<file path="config.mk">
export PLATFORM = asap7
export DESIGN_NAME = rc4_prga_engine
export DESIGN_NICKNAME = d
export VERILOG_FILES = /design/src/rtl/rc4_prga_engine.sv
export SDC_FILE = /design/constraint.sdc
export NUM_CORES = 1
export LEC_CHECK = 0
export BUFFER_PORTS_ARGS = -buffer_cell BUFx3_ASAP7_75t_R
export CORE_MARGIN = 1
export CORE_UTILIZATION = 54
export CORNER = TC
export CTS_CLUSTER_DIAMETER = 30
export DETAILED_ROUTE_END_ITERATION = 10
export PLACE_DENSITY = 0.9
export SLEW_MARGIN = 0
export SYNTH_ARGS = -nofsm -noshare
export SYNTH_HDL_FRONTEND = slang
export SYNTH_SLANG_ARGS = --single-unit
</file>
<file path="constraint.sdc">
# times in ps, capacitances in fF
create_clock -name clk -period 350 [get_ports clk]
set_clock_uncertainty 20 [all_clocks]
set_input_delay 35 -clock clk [delete_from_list [all_inputs] [get_ports clk]]
set_output_delay 35 -clock clk [all_outputs]
set_load 1 [all_outputs]
</file>
<file path="src/rtl/rc4_prga_engine.sv">
`default_nettype none
// ============================================================================
// Module   : rc4_prga_engine
// Brief    : RC4 PRGA decrypt engine; XORs keystream with E ROM into D RAM.
// Revision : 1.0 - initial release
// ============================================================================
module rc4_prga_engine #(
    parameter int S_AW       = 8,
    parameter int E_AW       = 5,
    parameter int RD_LAT     = 1,
    parameter int CHECK_MODE = 1
) (
    input  logic            clk,
    input  logic            reset_n,
    input  logic            start,
    input  logic [E_AW:0]   msg_len,
    output logic [S_AW-1:0] s_address,
    output logic [S_AW-1:0] s_data,
    output logic            s_wren,
    input  logic [S_AW-1:0] s_ram_q,
    output logic [E_AW-1:0] e_address,
    input  logic [7:0]      e_rom_q,
    output logic [E_AW-1:0] d_address,
    output logic [7:0]      d_data,
    output logic            d_wren,
    output logic            valid,
    output logic [E_AW-1:0] fail_addr,
    output logic            finish
);

    typedef enum logic [3:0] {
        ST_IDLE    = 4'd0,
        ST_RD_SI   = 4'd1,
        ST_WAIT_SI = 4'd2,
        ST_GET_SI  = 4'd3,
        ST_RD_SJ   = 4'd4,
        ST_WAIT_SJ = 4'd5,
        ST_GET_SJ  = 4'd6,
        ST_WR_SI   = 4'd7,
        ST_WR_SJ   = 4'd8,
        ST_RD_F    = 4'd9,
        ST_WAIT_F  = 4'd10,
        ST_GET_F   = 4'd11,
        ST_WR_D    = 4'd12,
        ST_DONE    = 4'd13
    } state_t;

    localparam bit         c_use_wait  = (RD_LAT > 1);
    localparam logic [3:0] c_wait_init = 4'((RD_LAT > 1) ? RD_LAT - 2 : 0);

    state_t          r_state;
    logic [3:0]      r_wait;
    logic [S_AW-1:0] r_i;
    logic [S_AW-1:0] r_j;
    logic [S_AW-1:0] r_si;
    logic [S_AW-1:0] r_sj;
    logic [E_AW-1:0] r_k;
    logic [E_AW:0]   r_len;

    logic [7:0]      w_f8;
    logic            w_bad;
    logic            w_last;

    // Keystream byte is the low 8 bits of the S entry (zero-extended for narrow S).
    generate
        if (S_AW >= 8) begin : g_f_trunc
            assign w_f8 = s_ram_q[7:0];
        end else begin : g_f_ext
            assign w_f8 = {{(8 - S_AW){1'b0}}, s_ram_q};
        end
    endgenerate

    function automatic logic byte_ok(input logic [7:0] b);
        return ((b >= 8'h61) && (b <= 8'h7A)) || (b == 8'h20);
    endfunction

    // d_data still holds the byte just written while in WR_D.
    assign w_bad  = (CHECK_MODE == 1) && !byte_ok(d_data);
    assign w_last = ({1'b0, r_k} == (r_len - (E_AW + 1)'(1)));

    always_ff @(posedge clk or negedge reset_n) begin
        if (!reset_n) begin
            r_state   <= ST_IDLE;
            r_wait    <= '0;
            r_i       <= '0;
            r_j       <= '0;
            r_si      <= '0;
            r_sj      <= '0;
            r_k       <= '0;
            r_len     <= '0;
            s_address <= '0;
            s_data    <= '0;
            s_wren    <= 1'b0;
            e_address <= '0;
            d_address <= '0;
            d_data    <= '0;
            d_wren    <= 1'b0;
            valid     <= 1'b0;
            fail_addr <= '0;
            finish    <= 1'b0;
        end else begin
            s_wren <= 1'b0;
            d_wren <= 1'b0;
            case (r_state)
                ST_IDLE: begin
                    if (start) begin
                        r_len     <= msg_len;
                        r_i       <= S_AW'(1);
                        r_j       <= '0;
                        r_k       <= '0;
                        valid     <= 1'b0;
                        fail_addr <= '0;
                        if (msg_len == '0) begin
                            valid   <= 1'b1;
                            finish  <= 1'b1;
                            r_state <= ST_DONE;
                        end else begin
                            s_address <= S_AW'(1);
                            r_state   <= ST_RD_SI;
                        end
                    end
                end
                ST_RD_SI: begin
                    if (c_use_wait) begin
                        r_wait  <= c_wait_init;
                        r_state <= ST_WAIT_SI;
                    end else begin
                        r_state <= ST_GET_SI;
                    end
                end
                ST_WAIT_SI: begin
                    if (r_wait == 4'd0) r_state <= ST_GET_SI;
                    else                r_wait  <= r_wait - 4'd1;
                end
                ST_GET_SI: begin
                    r_si      <= s_ram_q;
                    r_j       <= r_j + s_ram_q;
                    s_address <= r_j + s_ram_q;
                    r_state   <= ST_RD_SJ;
                end
                ST_RD_SJ: begin
                    if (c_use_wait) begin
                        r_wait  <= c_wait_init;
                        r_state <= ST_WAIT_SJ;
                    end else begin
                        r_state <= ST_GET_SJ;
                    end
                end
                ST_WAIT_SJ: begin
                    if (r_wait == 4'd0) r_state <= ST_GET_SJ;
                    else                r_wait  <= r_wait - 4'd1;
                end
                ST_GET_SJ: begin
                    r_sj      <= s_ram_q;
                    s_address <= r_i;
                    s_data    <= s_ram_q;
                    s_wren    <= 1'b1;
                    r_state   <= ST_WR_SI;
                end
                ST_WR_SI: begin
                    s_address <= r_j;
                    s_data    <= r_si;
                    s_wren    <= 1'b1;
                    r_state   <= ST_WR_SJ;
                end
                ST_WR_SJ: begin
                    s_address <= r_si + r_sj;
                    e_address <= r_k;
                    r_state   <= ST_RD_F;
                end
                ST_RD_F: begin
                    if (c_use_wait) begin
                        r_wait  <= c_wait_init;
                        r_state <= ST_WAIT_F;
                    end else begin
                        r_state <= ST_GET_F;
                    end
                end
                ST_WAIT_F: begin
                    if (r_wait == 4'd0) r_state <= ST_GET_F;
                    else                r_wait  <= r_wait - 4'd1;
                end
                ST_GET_F: begin
                    d_address <= r_k;
                    d_data    <= w_f8 ^ e_rom_q;
                    d_wren    <= 1'b1;
                    r_state   <= ST_WR_D;
                end
                ST_WR_D: begin
                    if (w_bad) begin
                        valid     <= 1'b0;
                        fail_addr <= r_k;
                        finish    <= 1'b1;
                        r_state   <= ST_DONE;
                    end else if (w_last) begin
                        valid   <= 1'b1;
                        finish  <= 1'b1;
                        r_state <= ST_DONE;
                    end else begin
                        r_k       <= r_k + E_AW'(1);
                        r_i       <= r_i + S_AW'(1);
                        s_address <= r_i + S_AW'(1);
                        r_state   <= ST_RD_SI;
                    end
                end
                ST_DONE: begin
                    if (!start) begin
                        finish  <= 1'b0;
                        r_state <= ST_IDLE;
                    end
                end
                default: r_state <= ST_IDLE;
            endcase
        end
    end

endmodule
`default_nettype wire

</file>
# Yosys cells after proc, flatten, opt, wreduce, memory -nomap -nowiden
# Cells that the tools add are included.
[classes] addsub=6 order_cmp=2 n_eq_ne=26 muxes=37 n_bitwise=2 reduce_logical=21
[ops] cell="case mux 4 bit (14 select lines)" n=1
[ops] cell="two-way mux 8 bit" n=6
[ops] cell="case mux 8 bit (2 select lines)" n=3
[ops] cell="case mux 8 bit (6 select lines)" n=1
[ops] cell="two-way mux 4 bit" n=8
[ops] cell="equality test 4 bit, second input constant" n=6
[ops] cell="two-way mux 5 bit" n=4
[ops] cell="inequality test 2 bit, second input constant" n=10
[ops] cell="case mux 5 bit (2 select lines)" n=2
[ops] cell="adder 8 bit" n=2
[ops] cell="equality test 4 x 3 -> 1 bit, second input constant" n=4
[ops] cell="AND reduction 5 bit" n=3
[ops] cell="two-way mux 1 bit" n=10
[ops] cell="adder 8 x 1 -> 8 bit, second input constant" n=1
[ops] cell="equality test 4 x 2 -> 1 bit, second input constant" n=2
[ops] cell="equality test 8 x 6 -> 1 bit, second input constant" n=1
[ops] cell=">= comparator 8 x 7 -> 1 bit, second input constant" n=1
[ops] cell="<= comparator 8 x 7 -> 1 bit, second input constant" n=1
[ops] cell="logical NOT 4 bit" n=2
[ops] cell="bitwise XOR 8 bit" n=1
[ops] cell="equality test 5 x 6 -> 1 bit" n=1
[ops] cell="logical NOT 6 bit" n=1
[ops] cell="AND reduction 2 bit" n=3
[ops] cell="AND reduction 3 bit" n=2
[ops] cell="16 further kinds" n=18
[totals] ff_bits=94 inputBits=25

# Longest topological paths before layout
[depth] ltp_word=5 mapped_depth=11 mapped_depth_nobuf=11

# Least setup slack after synthesis
# Ideal clock, no wire load.
[synth_path] path_type="reg2reg" start="register r_len[1]" end="register s_address[2]" setup_time_ps=24.2 t_arrival_ps=327.5 required_time_ps=305.8 path_slack_ps=-21.6 stages_incl_launch_ff=8 n_path_buf=0 path_cell_list="DFFASRHQNx1 > XOR2x1 > AND3x1 > OA211x2 > OA31x2 > AOI211x1 > OA211x2 > AOI21x1"
[synth_between] elab_chain_cells=4
[synth_lines] element="start: declaration" line_no="58" text="logic [E_AW:0] r_len;"
[synth_lines] element="start signal: assignment" line_no="107" text="r_len <= msg_len;"
[synth_lines] element="subtractor 6 x 1 -> 6 bit" line_no="79" text="assign w_last = ({1'b0, r_k} == (r_len - (E_AW + 1)'(1)));"
[synth_lines] element="equality test 5 x 6 -> 1 bit" line_no="79"
[synth_lines] element="inequality test 2 bit (no line)"
[synth_lines] element="AND reduction 5 bit (no line)"
[synth_lines] element="end signal: assignment" line_no="138" text="s_address <= r_j + s_ram_q;"
[synth_lines] element="end signal: assignment" line_no="155" text="s_address <= r_i;"
[synth_lines] element="end signal: assignment" line_no="161" text="s_address <= r_j;"
[synth_lines] element="end: declaration" line_no="17" text="output logic [S_AW-1:0] s_address,"
# No other way between the ends.
# A chain may end at the register's enable or synchronous reset.

# Worst setup path after layout
[layout_path] start="register r_j[0]" end="register s_address[5]"
[layout_between] elab_chain_cells=2
[layout_lines] element="start: declaration" line_no="54" text="logic [S_AW-1:0] r_j;"
[layout_lines] element="start signal: assignment" line_no="137" text="r_j <= r_j + s_ram_q;"
[layout_lines] element="adder 8 bit" line_no="138"
[layout_lines] element="case mux 8 bit (6 select lines)" line_no="104" text="case (r_state)"
# No other way between the ends.

==> results_dict.tcl <==
set metrics [dict create \
    cts.path.max_buffers 2 \
    setup_ws_ps -9.23 \
    ys_ff_latch 94 \
    dr_wl_m3_um 1010 \
    yosysWarnings 1 \
    htreeDepth 3 \
    placed_area_sq_um 100 \
    synth_cells 610 \
    vdd_ir_drop_max_v 0.00487 \
    initial_core_util 0.551 \
    grt_max_degree 74 \
    cp_max_fo 2 \
    layout-drive-gt1-share 0.403 \
    wl_m4_um 233 \
    violations "negative setup slack" \
    rows 46 \
    io_buffer_count 67 \
    ys_top_cells_by_area "DFFASRHQNx1 (42%), NAND2x1 (6.3%), XNOR2x2 (5.4%)" \
    hold_path_class "in2reg" \
    yosys.area.top_type_share 0.416 \
    grt_pass1_wl_um 3020 \
    slowest_delay_ps 69 \
    ant_nets 0 \
    fin_nets 892 \
    netlist_area_sq_um 85.7 \
    avgRoutedWirePerCell_um 1.98 \
    p_leak_nw 81.5 \
    die_area_sq_um 213 \
    setup_viol 5 \
    dpl.cell_count 882 \
    hpwl_um 1420 \
    slew_viol_final 0 \
    ys_top_cells_by_count "DFFASRHQNx1 (94), INVx1 (85), NAND2x1 (62), AO21x1 (47), OA21x2 (39)" \
    final_area_sq_um 107 \
    syn_avg_cell_area_sq_um 0.141 \
    cp_top_family "adder cells" \
    nFillCells 660 \
    worstPathRequired_ps 378 \
    yosysUniqueCellTypes 46 \
    ys.flop_type "DFFASRHQNx1" \
    gp_congestion 0.589 \
    worstSetupPathType "reg2reg" \
    drt-vias-per-instance 6.91 \
    track_usage 0.110 \
    grt_pass1_vias 6184 \
    clock-root-buffer "BUFx4" \
    firstDrtPassIters 4 \
    drc 0 \
    die_y_um 14.6 \
    drt_iter0_drc 152 \
    synthArstFlopShare 1.00 \
    slew_headroom 0.416 \
    cp_num_buf_inv 2 \
    max_freq_ghz 2.78 \
    hold_viol_final 0 \
    min_period_ps 359 \
    cp_cell_sequence "INVx2, NAND2x1, FAx1, FAx1, INVx1, MAJx2, MAJx2, XNOR2x2, OR2x2, AND4x2, AOI21x1" \
    wirelength_m2_um 604 \
    core_area_sq_um 156 \
    fin_tns_setup_ps -30.3 \
    crit_arrival_ps 387 \
    area_delta_synth_final_pct 25.2 \
    worst_slew_pin_slew_ps 187 \
    cts_sinks 94 \
    die_w_um 14.6 \
    finalWirelength_um 1910 \
    cp_slowest_cell "DFFASRHQNx1" \
    max_cap_viol_count 0 \
    power_density_nw_per_um2 18900 \
    rsz0062_at_grt "yes" \
    fin_cells 961 \
    clock_latency_ps 68 \
    finalCritPeriodShare 1.03 \
    vias 6638 \
    ys_seq_area_frac 0.416 \
    numCtsBuffers 9 \
    yosysMostFrequentCell "DFFASRHQNx1" \
    worst_setup_path_start_kind "flip-flop" \
    outcome "finished with violations" \
    clk_pin_slew_ps 28 \
    gr-total-overflow 0 \
    antenna_cells 0 \
    synth_top_area_cell "DFFASRHQNx1" \
    end_kind "flip-flop" \
    cts_tree "built" \
    io_pins 68 \
]
==> worst reg2reg max path, stage by stage, from the launching register on <==
cell and delay, ps:
DFFASRHQNx1 69, INVx2 14, NAND2x1 12, FAx1 35, FAx1 35, INVx1 15
MAJx2 26, MAJx2 24, XNOR2x2 34, OR2x2 23, AND4x2 20, AOI21x1 12
==> metal layers <==
metal | global-route usage | vias up | share of wire
M7 | 0 | - | 0
M6 | 0 | 0 | 0
M5 | 0.0337 | 2 | 0.031
M4 | 0.0198 | 72 | 0.12
M3 | 0.239 | 545 | 0.53
M2 | 0.243 | 3568 | 0.32
M1 | - | 2451 | -
==> layout by cell type (no fill, tap or decap), types with 18 or more instances in the layout <==
master       count
NAND2x1         62
BUFx2           51
AO21x1          47
NOR2x1          22
BUFx3          128
INVx1           83
TIEHIx1         94
XNOR2x2         29
OA211x2         22
DFFASRHQNx1     94
AND3x1          18
OA21x2          39
==> metrics by stage <==
step	worst slack, ps	hold slack [ps]	util	power (W)
after CTS	-7.72	0.0198	0.680	0.00200
after global placement	-8.85	24.4	0.644	0.00175
after detailed placement	-15.4	24.2	0.644	0.00178
after floorplan	-15.8	-6.16	-	0.00149
final	-9.23	4.26	0.690	0.00202
after global routing	-18.5	0.312	0.690	0.00209
==> final cells by class <==
class / instances / area, sq um / area share
flip-flops and latches: 94 / 35.6 / 0.332
inverters: 85 / 3.75 / 0.0349
repair buffers: 185 / 15.9 / 0.148
tie cells: 94 / 4.11 / 0.0383
clock inverters: 2 / 0.146 / 0.00136
well taps: 92 / 2.68 / 0.0250
clock buffers: 14 / 1.72 / 0.0160
multi-input cells: 395 / 43.4 / 0.404
==> power by group <==
part | internal (W) | switching, W
registers | 0.000488 | 0.000125
logic | 0.000657 | 0.000557
clock network | 0.0000919 | 0.000105
==> logic make-up after synthesis <==
logic type	after synthesis	synth area share
compound gates	167	0.216
xor+xnor	37	0.0699
fa+ha+maj	15	0.0255
buf+inv	120	0.0803
flops	94	0.416
other cells	1	0.000510
simple gates	176	0.192
==> flip-flops by register name, summed over array words and instances, names as in the netlist <==
signal and cells:
d_address 5, finish 1, s_data 8, r_k 5, r_j 8, r_si 8
r_sj 8, d_wren 1, d_data 8, s_address 8, r_state 4, r_i 8
valid 1, r_len 6, s_wren 1, fail_addr 5, r_wait 4, e_address 5
==> worst paths after layout <==
path	from	endpoint	slack [ps]	cells past startpoint
max	r_j[0]	s_address[5]	-9	11
min	e_rom_q[0]	d_data[0]	4	5
max reg2reg	r_j[0]	s_address[5]	-9	11
min reg2reg	fail_addr[4]	fail_addr[4]	37	1
max in group asynchronous	reset_n	r_j[7]	235	5
min in group asynchronous	reset_n	valid	8	5
==> repair_timing <==
| item | 4_1_cts | 5_1_grt |
|---|---|---|
| gates resized for setup | 3 | 2 |
| pin swaps | 10 | 16 |
| endpoints found under the setup margin | 15 | 18 |
| hold buffers | 42 | 8 |
| endpoints found under the hold margin | 56 | 14 |
| setup buffers | 6 | 8 |
No activity file was read; power rests on OpenSTA's default activity.
